$ cat config.mk
export PLATFORM = ihp-sg13g2
export DESIGN_NAME = uart_rx
export DESIGN_NICKNAME = d
export VERILOG_FILES = /design/src/rtl/uart_rx.sv
export SDC_FILE = /design/constraint.sdc
export NUM_CORES = 1
export LEC_CHECK = 0
export BUFFER_PORTS_ARGS = -buffer_cell sg13g2_buf_2
export CELL_PAD_IN_SITES_DETAIL_PLACEMENT = 1
export CELL_PAD_IN_SITES_GLOBAL_PLACEMENT = 1
export CORE_MARGIN = 20
export CORE_UTILIZATION = 37
export DETAILED_ROUTE_END_ITERATION = 10
export PLACE_DENSITY = 0.77
export SLEW_MARGIN = 20
export SYNTH_ARGS = -nofsm -noshare
export SYNTH_HDL_FRONTEND = slang
export SYNTH_SLANG_ARGS = --single-unit
export TNS_END_PERCENT = 1
$ cat constraint.sdc
create_clock -name clock -period 2.09 [get_ports clock]
set_clock_uncertainty 0.15 [all_clocks]
set_input_delay 0.3135 -clock clock [delete_from_list [all_inputs] [get_ports clock]]
set_output_delay 0.3135 -clock clock [all_outputs]
set_load 0.1 [all_outputs]
$ cat src/rtl/uart_rx.sv
// UART receiver: 2-flop synchronised line, mid-bit sampling timed from the start edge,
// LSB-first payload, one stop bit. Emits a one-cycle done or frame_err pulse per frame.
module uart_rx #(
  parameter int BIT_RATE     = 115200,
  parameter int CLK_FREQ     = 10_000_000,
  parameter int PAYLOAD_BITS = 8
) (
  input  logic                    clock,
  input  logic                    reset,
  input  logic                    io_i_serial_data,
  output logic [PAYLOAD_BITS-1:0] io_o_data,
  output logic                    io_o_rx_done,
  output logic                    io_o_rx_busy,
  output logic                    io_o_frame_err
);

  localparam int CLKS_PER_BIT = CLK_FREQ / BIT_RATE;
  localparam int HALF_BIT     = CLKS_PER_BIT / 2;
  localparam int CNT_W        = $clog2(CLKS_PER_BIT);
  localparam int BIT_W        = $clog2(PAYLOAD_BITS + 1);

  localparam logic [CNT_W-1:0] HALF_M1  = CNT_W'(HALF_BIT - 1);
  localparam logic [CNT_W-1:0] FULL_M1  = CNT_W'(CLKS_PER_BIT - 1);
  localparam logic [BIT_W-1:0] LAST_BIT = BIT_W'(PAYLOAD_BITS - 1);

  typedef enum logic [1:0] {IDLE, START, DATA, STOP} state_t;

  state_t                  state_q;
  logic                    rx_s1_q, rx_s2_q;
  logic [CNT_W-1:0]        cnt_q;
  logic [BIT_W-1:0]        bit_q;
  logic [PAYLOAD_BITS-1:0] shift_q, data_q;
  logic                    done_q, ferr_q, busy_q;
  // Set by a framing error: the line may be held low (break), so the
  // receiver must see it return high before it can detect a new start bit.
  logic                    brk_q;

  always_ff @(posedge clock) begin
    if (reset) begin
      state_q <= IDLE;
      rx_s1_q <= 1'b1;
      rx_s2_q <= 1'b1;
      cnt_q   <= '0;
      bit_q   <= '0;
      shift_q <= '0;
      data_q  <= '0;
      done_q  <= 1'b0;
      ferr_q  <= 1'b0;
      busy_q  <= 1'b0;
      brk_q   <= 1'b0;
    end else begin
      rx_s1_q <= io_i_serial_data;
      rx_s2_q <= rx_s1_q;
      done_q  <= 1'b0;
      ferr_q  <= 1'b0;
      cnt_q   <= cnt_q + CNT_W'(1);
      case (state_q)
        IDLE: begin
          cnt_q <= '0;
          if (brk_q) begin
            if (rx_s2_q) brk_q <= 1'b0;
          end else if (!rx_s2_q) begin
            state_q <= START;
            busy_q  <= 1'b1;
          end
        end
        START: begin
          if (cnt_q == HALF_M1) begin
            cnt_q <= '0;
            if (rx_s2_q) begin
              state_q <= IDLE;
              busy_q  <= 1'b0;
            end else begin
              state_q <= DATA;
              bit_q   <= '0;
            end
          end
        end
        DATA: begin
          if (cnt_q == FULL_M1) begin
            cnt_q   <= '0;
            shift_q <= {rx_s2_q, shift_q[PAYLOAD_BITS-1:1]};
            bit_q   <= bit_q + BIT_W'(1);
            if (bit_q == LAST_BIT) state_q <= STOP;
          end
        end
        STOP: begin
          if (cnt_q == FULL_M1) begin
            cnt_q   <= '0;
            state_q <= IDLE;
            busy_q  <= 1'b0;
            if (rx_s2_q) begin
              data_q <= shift_q;
              done_q <= 1'b1;
            end else begin
              ferr_q <= 1'b1;
              brk_q  <= 1'b1;
            end
          end
        end
        default: state_q <= IDLE;
      endcase
    end
  end

  assign io_o_data      = data_q;
  assign io_o_rx_done   = done_q;
  assign io_o_rx_busy   = busy_q;
  assign io_o_frame_err = ferr_q;

endmodule
== Word-level counts from Yosys, hierarchy flattened ==
Cells that the tools add are included.

* Output and inout port bits: 11
* Register bits after elaboration: 35
* Logic and storage cells: 68
* Bits of input ports: 3

* Reduce and logical (&&, ||, !) cells: 12
* Multiplexer cells: 26
* $add $sub $neg: 2
* Equal/unequal tests: 15
* Bitwise operators: 2

{| class="wikitable"
|+ Operator list
! operator !! count
|-
| one-hot mux 7 bit (3 select lines) || 1
|-
| inequality test 2 bit, second input constant || 9
|-
| 2-to-1 mux 2 bit || 7
|-
| 2-to-1 mux 7 bit || 2
|-
| 2-to-1 mux 4 bit || 3
|-
| AND reduction 6 bit || 2
|-
| 2-to-1 mux 1 bit || 9
|-
| one-hot mux 2 bit (4 select lines) || 1
|-
| one-hot mux 4 bit (2 select lines) || 1
|-
| adder 7 x 1 -> 7 bit, second input constant || 1
|-
| equality test 7 x 6 -> 1 bit, second input constant || 1
|-
| equality test 7 bit, second input constant || 1
|-
| AND reduction 3 bit || 2
|-
| adder 4 x 1 -> 4 bit, second input constant || 1
|-
| equality test 2 bit, second input constant || 2
|-
| equality test 4 x 3 -> 1 bit, second input constant || 1
|-
| AND reduction 4 bit || 1
|-
| nonzero test 2 bit || 2
|-
| one-hot mux 1 bit (3 select lines) || 1
|-
| nonzero test 3 bit || 1
|-
| OR reduction 3 bit || 1
|-
| equality test 2 x 1 -> 1 bit, second input constant || 1
|-
| logical NOT 2 bit || 1
|-
| NOT 1 bit || 2
|-
| 3 further kinds || 3
|}

== Logic depth before layout (Yosys ltp) ==
Gate-level depths: netlist (run 1).

* Depth after elaboration: 4
* Depth in mapped cells: 6
* Mapped depth without buffers: 4

== Worst setup path before layout (run 1) ==
OpenSTA, ideal clock, no wires.

* Path type: register -> register
* Start point: register cnt_q[3]
* End point: register bit_q[2]
* Path slack: 918 ps
* Arrival: 898 ps
* Stages on the path, launching flop included: 7
* Buffers on the path: 2
* Required time: 1,816 ps
* Cells stage by stage: dfrbpq_1 -> or2_1 -> buf_1 -> or4_1 -> buf_4 -> or3_1 -> a21oi_1

* Longest elaborated chain between the ends: 3
* Elaborated cells on any way between the ends: 5
* Those cells by class: 4 x eq/ne; 1 x reduce/logical

{| class="wikitable"
|+ RTL lines
! item !! RTL line !! source
|-
| from (decl) || 30 || <nowiki>logic [CNT_W-1:0] cnt_q;</nowiki>
|-
| from (signal assigned) || 56 || <nowiki>cnt_q <= cnt_q + CNT_W'(1);</nowiki>
|-
| equality test 7 x 6 -> 1 bit or equality test 7 bit (tied branches) || 68, 80 ||
|-
| inequality test 2 bit (no source line) || -- ||
|-
| AND reduction 4 bit (no source line) (*) || -- ||
|-
| to (signal assigned) || 83 || <nowiki>bit_q <= bit_q + BIT_W'(1);</nowiki>
|-
| to (decl) || 31 || <nowiki>logic [BIT_W-1:0] bit_q;</nowiki>
|}

Every way passes the cells marked *; elsewhere a longest branch is shown, timed or not.
A chain may end at the register's enable or synchronous reset.

== Worst setup path in the final report (run 1) ==
* Start point: register cnt_q[2]
* End point: register data_q[7] (netlist: io_o_data[7])

* Longest elaborated chain between the ends: 2

{| class="wikitable"
|+ RTL lines
! item !! RTL line !! source
|-
| equality test 7 bit || 88 || <nowiki>if (cnt_q == FULL_M1) begin</nowiki>
|-
| AND reduction 3 bit (no source line) || -- ||
|-
| to (signal assigned) || 93 || <nowiki>data_q <= shift_q;</nowiki>
|-
| to (decl) || 32 || <nowiki>logic [PAYLOAD_BITS-1:0] shift_q, data_q;</nowiki>
|}

Every way passes these cells.

==> impl_metrics.py, run 1 <==
metrics = {
    "cells_and_area": {
        "fillers": 563,
        "synthToLayoutAreaGrowth_pct": 16.1,
        "final_area_sq_um": 3540,
        "fin_cells": 238,
        "layout.nets": 238,
        "drive_gt1_share_pct": 10.1,
        "diodes": 0,
    },
    "worst_setup_path": {
        "rrSetupSlack_ns": 0.71,
        "reg2reg_depth": 4,
        "path_class": "register to register",
        "crit_fanout": 8,
        "end_kind": "register",
        "slowest_stage": "nand4_1",
        "endpoint": "io_o_data[7]",
        "worstPathArrival_ns": 1.34,
        "crit_required_ns": 2.05,
        "cp_slowest_stage_delay_ns": 0.40,
        "r2r-end": "io_o_data[7]",
        "r2r-start": "cnt_q[2]",
        "crit_chain": "and4_1 > nand4_1 > nand2_1 > a21oi_1",
        "crit_family": "simple AND/OR/NAND/NOR gates",
        "path_depth": 4,
        "critPathLaunch": "cnt_q[2]",
        "worst-path-buf-inv": 0,
        "critPathLaunchType": "register",
    },
    "global_routing": {
        "grt_pass1_vias": 1478,
        "grt_pass1_wl_microns": 8960,
        "antenna_found_initial": 0,
        "grt_use_total_pct": 4.72,
        "grt_max_degree": 9,
        "overflow": 0,
    },
    "timing": {
        "setup_viol": 0,
        "fmax_mhz": 722,
        "min_period_ns": 1.38,
        "rsz0062_at_grt": "no",
        "slew_headroom_pct": 82.1,
        "worst_pin_slew_ns": 0.450,
        "drv_fanout": 0,
        "report.final.slew_viol_count": 0,
        "final_hold_viol_count": 0,
        "period_share_pct": 66.2,
        "tns_ns": 0,
    },
    "job": {
        "max-cap-violations": 0,
    },
    "logic_synthesis": {
        "ys_warn_count": 1,
        "ys_seq_elements": 35,
        "synth_area_sq_um": 3050,
        "netlist_instances": 178,
        "yosysSeqAreaShare_pct": 56.3,
        "ys_types": 29,
        "synth.avg_cell_area_sq_um": 17.1,
    },
    "placed_design": {
        "placed_area_sq_um": 3380,
        "gp_congestion": 0.488,
        "port_buffers": 13,
        "dp.final_hpwl_microns": 4130,
        "dp.cells": 224,
    },
    "power": {
        "p_per_area_nw_per_um2": 358,
        "p_leak_nw": 257,
        "irDropWorstVdd_uv": 2570,
    },
    "outcome": {
        "status": "completed",
    },
    "floorplanning": {
        "die_h_microns": 131,
        "nWellTaps": 0,
        "initial_utilization_pct": 38.8,
        "die_area_sq_um": 17100,
        "core-area_sq_um": 7850,
        "io_pins": 14,
        "fp.dieW_microns": 131,
        "num_rows": 23,
    },
    "clocking": {
        "insertion_delay_ns": 0.23,
        "ctsHoldBuffers": 0,
        "cts_buffers": 9,
        "cts_num_sinks": 35,
        "cts_setup_buffers": 0,
        "clk_pin_slew_ns": 0.04,
        "tritoncts": "done",
        "htreeDepth": 3,
        "post_cts_resized": 0,
        "ctsRootBufferMaster": "buf_4",
        "cts.path.max_buffers": 2,
    },
    "routing": {
        "wl_per_cell_microns": 22.6,
        "route.detailed.drc": 0,
        "wirelength_microns": 5370,
        "num_vias": 1326,
        "ant_nets": 0,
        "first_pass_iters": 4,
        "drtIter0Drc": 60,
        "viasPerCell": 5.57,
    },
    "min_path": {
        "hp-class": "primary input to register",
    },
}
==> registers in the layout, indices dropped and copies added, names as in the netlist <==
| signal | cells |
|---|---|
| io_o_frame_err | 1 |
| io_o_rx_done | 1 |
| bit_q | 4 |
| state_q | 2 |
| brk_q | 1 |
| rx_s2_q | 1 |
| io_o_rx_busy | 1 |
| io_o_data | 8 |
| rx_s1_q | 1 |
| shift_q | 8 |
| cnt_q | 7 |
==> stage by stage <==
stage	hold slack, ns	utilization [%]	power [mW]	worst slack [ns]
2_1_floorplan	0.116	-	0.942	0.918
3_3_place_gp	0.132	43.1	0.948	0.781
3_5_place_dp	0.132	43.1	0.949	0.703
4_1_cts	0.0885	45.1	1.28	0.646
5_1_grt	0.0868	45.1	1.31	0.547
6_report	0.0929	45.1	1.27	0.706
==> cells by family (layout without fill, tap and decap cells) <==
| family | count (synthesis) | in the layout | synth area share, % |
|---|---|---|---|
| AOI/OAI and AO/OA | 35 | 35 | 10.9 |
| xor gates and xnor gates | 7 | 7 | 3.34 |
| buffers and inverters | 13 | 39 | 3.63 |
| DFF | 35 | 35 | 56.3 |
| other | 1 | 35 | 0.238 |
| and+or+nand+nor | 87 | 87 | 25.6 |
==> cell usage after synthesis <==
cell type | n | area (sq um)
nand2_1 | 38 | 276
inv_1 | 4 | 21.8
a221oi_1 | 1 | 14.5
or2_1 | 5 | 45.4
a22oi_1 | 1 | 10.8
nor2b_1 | 2 | 18.1
and3_1 | 4 | 50.8
xor2_1 | 3 | 43.5
nor2_1 | 12 | 87.1
o21ai_1 | 8 | 72.6
nand3b_1 | 2 | 25.4
nand2b_1 | 2 | 18.1
nand4_1 | 2 | 21.8
nor4_1 | 4 | 43.5
buf_8 | 1 | 23.6
buf_4 | 1 | 14.5
and2_1 | 2 | 18.1
dfrbpq_1 | 35 | 1710
tiehi | 1 | 7.26
or3_1 | 2 | 25.4
nor3_1 | 2 | 18.1
or4_1 | 1 | 14.5
buf_1 | 7 | 50.8
xnor2_1 | 4 | 58.1
nand3_1 | 5 | 45.4
a21o_1 | 2 | 25.4
a21oi_1 | 23 | 209
and4_1 | 2 | 29.0
nor4_2 | 2 | 43.5
==> layer usage <==
layer / global-route usage [%] / wire (microns)
Metal4: 0 / 45
Metal5: 0 / 0
Metal2: 12.4 / 3030
Metal3: 7.19 / 2300
==> worst min-delay path by stage <==
stage	start	end	slack, ns	depth (start not counted)
floorplan	rx_s1_q	rx_s2_q	0.12	1
global placement	rx_s1_q	rx_s2_q	0.13	1
detailed placement	rx_s1_q	rx_s2_q	0.13	1
CTS	reset	state_q[1]	0.09	2
global route	reset	state_q[1]	0.09	2
finish	reset	state_q[1]	0.09	2
==> cell usage in the layout, fill, tap and decap left out, types with 2 or more instances in the layout <==
cell / instances
a21o_1: 2
a21oi_1: 23
and2_1: 2
and3_1: 4
and4_1: 2
buf_1: 8
buf_2: 13
buf_4: 9
dfrbpq_1: 35
inv_1: 9
nand2_1: 38
nand2b_1: 2
nand3_1: 5
nand3b_1: 2
nand4_1: 2
nor2_1: 12
nor2b_1: 2
nor3_1: 2
nor4_1: 4
nor4_2: 2
o21ai_1: 8
or2_1: 5
or3_1: 2
tiehi: 35
xnor2_1: 4
xor2_1: 3
==> layout make-up <==
type | instances | area, sq um | share of cell area, %
clock buffers | 9 | 131 | 3.69
clock inverters | 5 | 27.2 | 0.769
repair buffers | 21 | 176 | 4.97
inverters | 4 | 21.8 | 0.615
multi-input cells | 129 | 1210 | 34.3
flip-flops and latches | 35 | 1710 | 48.5
tie cells | 35 | 254 | 7.18
==> power breakdown <==
part / total [mW] / internal [mW] / switching (mW)
logic: 0.0308 / 0.00735 / 0.0234
clock network: 0.328 / 0.165 / 0.163
registers: 0.908 / 0.906 / 0.00283
Note: power is estimated with default switching activity, not from simulation.
==> inputs of run 2 (changes only) <==
clock period = 1.3 ns   (was 2.09 ns; I/O delays follow)
==> run 2 against run 1 <==
Against the previous run:
- fmax increased by 14%
- die area did not move
- worst setup slack worse by 0.62 ns
- flip-flop and latch count unchanged
- non-clock buffer count rose by 9
- clock power rose by 59%
- utilization rose by 1.3 points
- clock-buffer cell count is the same
- register-to-register slack worse by 0.62 ns
- critical path depth unchanged
==> impl_metrics.py, run 2 (synthesized netlist as in run 1, its figures left out) <==
metrics = {
    "floorplanning": {
        "die_h_microns": 131,
        "nWellTaps": 0,
        "num_rows": 23,
        "fp.dieW_microns": 131,
        "core-area_sq_um": 7850,
        "die_area_sq_um": 17100,
        "io_pins": 14,
        "initial_utilization_pct": 38.8,
    },
    "timing": {
        "setup_viol": 0,
        "period_share_pct": 93.4,
        "drv_fanout": 0,
        "min_period_ns": 1.21,
        "rsz0062_at_grt": "yes",
        "slew_headroom_pct": 89.1,
        "finalWorstSetupSlack_ns": 0.0852,
        "fmax_mhz": 823,
        "report.final.slew_viol_count": 0,
        "worst_pin_slew_ns": 0.273,
        "final_hold_viol_count": 0,
        "whs_ns": 0.140,
    },
    "routing": {
        "metal3WireLength_microns": 2360,
        "wirelength_microns": 5350,
        "first_pass_iters": 4,
        "num_vias": 1358,
        "route.detailed.drc": 0,
        "ant_nets": 0,
        "drtIter0Drc": 52,
        "wl_metal2_microns": 2860,
        "viasPerCell": 5.50,
        "wl_metal4_microns": 132,
        "wl_per_cell_microns": 21.7,
    },
    "global_routing": {
        "grt_pass1_vias": 1467,
        "grt_max_degree": 9,
        "overflow": 0,
        "grt_use_total_pct": 4.81,
        "antenna_found_initial": 0,
        "grt_pass1_wl_microns": 9090,
    },
    "power": {
        "irDropWorstVdd_uv": 4880,
        "p_per_area_nw_per_um2": 560,
        "p_leak_nw": 251,
    },
    "cells_and_area": {
        "layout_common_cells": "nand2_1, dfrbpq_1, tiehi",
        "drive_gt1_share_pct": 11.7,
        "diodes": 0,
        "fin_cells": 247,
        "final_common_cell": "nand2_1",
        "layout.nets": 247,
        "fin_util_pct": 46.4,
        "synthToLayoutAreaGrowth_pct": 19.5,
    },
    "placed_design": {
        "gp_congestion": 0.488,
        "dp.final_hpwl_microns": 4120,
        "dp.cells": 230,
        "port_buffers": 13,
        "dp_slack_ns": -0.00880,
    },
    "worst_setup_path": {
        "slowest_stage": "and4_2",
        "crit_chain": "and4_1 > and4_2 > nand2_1 > a21oi_1",
        "path_class": "register to register",
        "crit_fanout": 8,
        "end_kind": "register",
        "worst-path-buf-inv": 0,
        "worstPathArrival_ns": 1.16,
        "cp_slowest_stage_delay_ns": 0.28,
        "crit_required_ns": 1.24,
        "rrSetupSlack_ns": 0.09,
        "critPathLaunchType": "register",
        "crit_family": "simple AND/OR/NAND/NOR gates",
    },
    "clocking": {
        "cts.path.max_buffers": 2,
        "htreeDepth": 3,
        "cts_num_sinks": 35,
        "insertion_delay_ns": 0.23,
        "clk_pin_slew_ns": 0.04,
        "ctsRootBufferMaster": "buf_4",
        "cts_buffers": 9,
        "tritoncts": "done",
    },
    "outcome": {
        "status": "completed",
    },
    "job": {
        "max-cap-violations": 0,
    },
    "min_path": {
        "hp-class": "register to register",
    },
}
==> run 2: cell count changes in the layout (fill, tap and decap cells not counted) <==
cell / delta
and4_2: +1
buf_4: +2
dlygate4sd3_1: +2
buf_2: +2
buf_1: +3
and4_1: -1
==> run 2: path summary, 6_finish.rpt <==
path | cells past startpoint | endpoint | start
worst min-delay path | 1 | rx_s2_q | rx_s1_q
worst max-delay path | 4 | io_o_data[1] | cnt_q[2]
worst min register to register | 1 | rx_s2_q | rx_s1_q
worst max register to register | 4 | io_o_data[1] | cnt_q[2]
==> run 2: worst register-to-register path, delay by kind of cell, from the launching register on <==
family	cells	stage delay [ns]
AOI/OAI and AO/OA	1	0.08
DFF	1	0.25
and+or+nand+nor	3	0.60
==> run 2: timing repair <==
item | in CTS | in global routing
resized for setup | 1 | 4
hold buffers | 2 | 0
setup buffers | 1 | 0
hold endpoints to repair | 2 | 0
endpoints found under the setup margin | 8 | 19
pin swaps | 1 | 1
==> run 2: power breakdown <==
part           internal, mW  switching [mW]
Clock                 0.265           0.258
Combinational        0.0160          0.0389
Sequential             1.46         0.00378
==> run 2: per-layer routing <==
| layer | up-vias | GRT usage, % | part of all wire [%] |
|---|---|---|---|
| Metal1 | 736 | - | - |
| Metal2 | 604 | 12.3 | 53 |
| Metal3 | 18 | 7.54 | 44 |
| Metal4 | 0 | 0 | 2.5 |
| Metal5 | - | 0 | 0 |
==> run 2: final cells by class <==
type                            count  area [sq um]
Clock buffer                        9           131
Clock inverter                      5          27.2
Fill cell                         561          4200
Inverter                            4          21.8
Multi-Input combinational cell    129          1220
Sequential cell                    35          1710
Tie cell                           35           254
Timing Repair Buffer               30           278
==> run 2: per-stage QoR <==
stage                     power (mW)  TNS (ns)  cell area (sq um)
after global placement          1.53         0               3430
after CTS                       2.05         0               3630
final                           2.04         0               3640
after floorplan                 1.51         0               3290
after global routing            2.11   -0.0837               3640
after detailed placement        1.53   -0.0293               3430
==> inputs of run 3 (changes only) <==
ABC_AREA = 1   (was unset)
PLACE_DENSITY = 0.78   (was 0.77)
==> run 3 against run 2 <==
Against the previous run:
- sequential share of layout area increased by 0.19 points
- critical path depth increased by 5
- non-clock buffer count unchanged
- wire length decreased by 11%
- register-to-register slack about the same
- worst setup slack got worse by 0.00091 ns
- flip-flop and latch count unchanged
- hold slack got worse by 0.021 ns
- fmax about the same
==> impl_metrics.py, run 3 <==
metrics = {
    "cells_and_area": {
        "fillers": 565,
        "final_area_sq_um": 3630,
        "diodes": 0,
        "final_common_cell": "tiehi",
        "layout.nets": 262,
        "synthToLayoutAreaGrowth_pct": 21.2,
        "layout_common_cells": "tiehi, inv_1, dfrbpq_1",
        "drive_gt1_share_pct": 15.6,
    },
    "floorplanning": {
        "num_rows": 23,
        "initial_utilization_pct": 38.4,
        "die_area_sq_um": 16900,
        "io_pins": 14,
        "core-area_sq_um": 7800,
        "fp.dieW_microns": 130,
        "die_h_microns": 130,
        "nWellTaps": 0,
    },
    "timing": {
        "period_share_pct": 93.5,
        "setup_viol": 0,
        "slew_headroom_pct": 90.9,
        "min_period_ns": 1.22,
        "fmax_mhz": 823,
        "tns_ns": 0,
        "report.final.slew_viol_count": 0,
        "drv_fanout": 0,
        "final_hold_viol_count": 0,
        "worst_pin_slew_ns": 0.229,
        "whs_ns": 0.118,
    },
    "logic_synthesis": {
        "synthTopCellsByArea": "dfrbpq_1, a21oi_1, o21ai_1, nand2_1, inv_1",
        "synth_common_cells": "dfrbpq_1, inv_1, nand2_1",
        "synth_compound_area_share_pct": 14.0,
        "yosysMostFrequentCell": "dfrbpq_1",
        "synth-simple-area-share_pct": 19.0,
        "synth.mux.area_fraction_pct": 0,
        "yosys.area_share.xor_xnor_pct": 1.45,
        "synth_area_leader_cell": "dfrbpq_1",
        "ys.flop_type": "dfrbpq_1",
        "netlist_instances": 188,
        "yosysSeqAreaShare_pct": 57.2,
        "ys_types": 25,
        "ys_warn_count": 1,
        "synth_area_sq_um": 3000,
        "synth_comb_area_leader": "simple AND/OR/NAND/NOR gates",
        "synth_top_area_share_pct": 57.2,
        "ys_seq_elements": 35,
        "synth.avg_cell_area_sq_um": 15.9,
    },
    "worst_setup_path": {
        "end_kind": "register",
        "crit_required_ns": 1.26,
        "crit_fanout": 4,
        "path_class": "register to register",
        "worstPathArrival_ns": 1.17,
        "critPathLaunchType": "register",
    },
    "clocking": {
        "clk_pin_slew_ns": 0.04,
        "insertion_delay_ns": 0.23,
        "cts_num_sinks": 35,
        "tritoncts": "done",
        "htreeDepth": 3,
        "cts_buffers": 9,
        "ctsRootBufferMaster": "buf_4",
        "cts.path.max_buffers": 2,
    },
    "placed_design": {
        "placed_area_sq_um": 3400,
        "gp_congestion": 0.473,
        "dp.final_hpwl_microns": 3610,
        "port_buffers": 13,
    },
    "power": {
        "power_mw": 2.35,
        "p_per_area_nw_per_um2": 647,
        "irDropWorstVdd_uv": 4490,
        "p_leak_nw": 245,
    },
    "global_routing": {
        "grt_pass1_wl_microns": 7620,
        "grt_pass1_vias": 1342,
        "overflow": 0,
        "grt_max_degree": 9,
        "antenna_found_initial": 0,
        "grt_use_total_pct": 4.11,
    },
    "outcome": {
        "status": "completed",
    },
    "routing": {
        "route.detailed.drc": 0,
        "wl_metal4_microns": 54,
        "wirelength_microns": 4740,
        "viasPerCell": 4.94,
        "first_pass_iters": 4,
        "drtIter0Drc": 53,
        "wl_metal2_microns": 2750,
        "metal3WireLength_microns": 1940,
        "ant_nets": 0,
        "wl_per_cell_microns": 18.1,
        "num_vias": 1293,
    },
    "job": {
        "max-cap-violations": 0,
    },
    "min_path": {
        "hp-class": "register to register",
    },
}
## run 3: report_power, final
group	switching [mW]	internal [mW]
Sequential	0.0289	1.51
Clock	0.252	0.265
Combinational	0.195	0.0951
## run 3: path summary, 6_finish.rpt
path | depth (start not counted) | to | slack [ns] | start
setup / recovery | 9 | cnt_q[4] | 0.08 | cnt_q[4]
hold / removal | 1 | rx_s2_q | 0.12 | rx_s1_q
setup reg to reg | 9 | cnt_q[4] | 0.08 | cnt_q[4]
hold reg to reg | 1 | rx_s2_q | 0.12 | rx_s1_q
## run 3: area by class of cell
| class | instances | area, sq um | area share, % |
|---|---|---|---|
| Clock buffer | 9 | 131 | 3.60 |
| Clock inverter | 5 | 27.2 | 0.750 |
| Inverter | 32 | 183 | 5.05 |
| Multi-Input combinational cell | 116 | 1030 | 28.5 |
| Sequential cell | 35 | 1720 | 47.3 |
| Tie cell | 35 | 254 | 7.00 |
| Timing Repair Buffer | 30 | 285 | 7.85 |
## run 3: logic make-up (layout without fill, tap and decap cells)
| logic type | Yosys count | count (layout) |
|---|---|---|
| simple gates | 68 | 68 |
| compound gates | 45 | 45 |
| buf+inv | 36 | 76 |
| flops | 35 | 35 |
| xor+xnor | 3 | 3 |
| other cells | 1 | 35 |
## run 3: per-stage QoR
| step | utilization (%) | setup slack [ns] | instances |
|---|---|---|---|
| floorplan | - | 0.109 | 222 |
| global placement | 43.5 | 0.0560 | 243 |
| detailed placement | 43.5 | 0.0193 | 243 |
| CTS | 46.0 | 0.00376 | 259 |
| global route | 46.5 | -0.0154 | 262 |
| finish | 46.5 | 0.0843 | 262 |
## run 3: per-layer routing
metal	share of wire (%)	vias to the layer above	track usage, %
Metal1	-	743	-
Metal4	1.1	0	0
Metal5	0	-	0
Metal2	58	540	11.1
Metal3	41	10	6.05
## run 3: what timing repair did
item,4_1_cts,5_1_grt
gates resized for setup,0,3
endpoints found under the hold margin,6,0
endpoints found under the setup margin,0,28
hold buffers,2,0
setup buffers,0,3
## run 3: worst max-delay path, stage by stage, from the launching register on
cell,delay [ns]
dfrbpq_1,0.21
nand2_1,0.07
inv_1,0.04
nand3_1,0.09
buf_4,0.10
buf_1,0.09
nand2_1,0.05
inv_1,0.04
o21ai_1,0.17
nor3_1,0.08
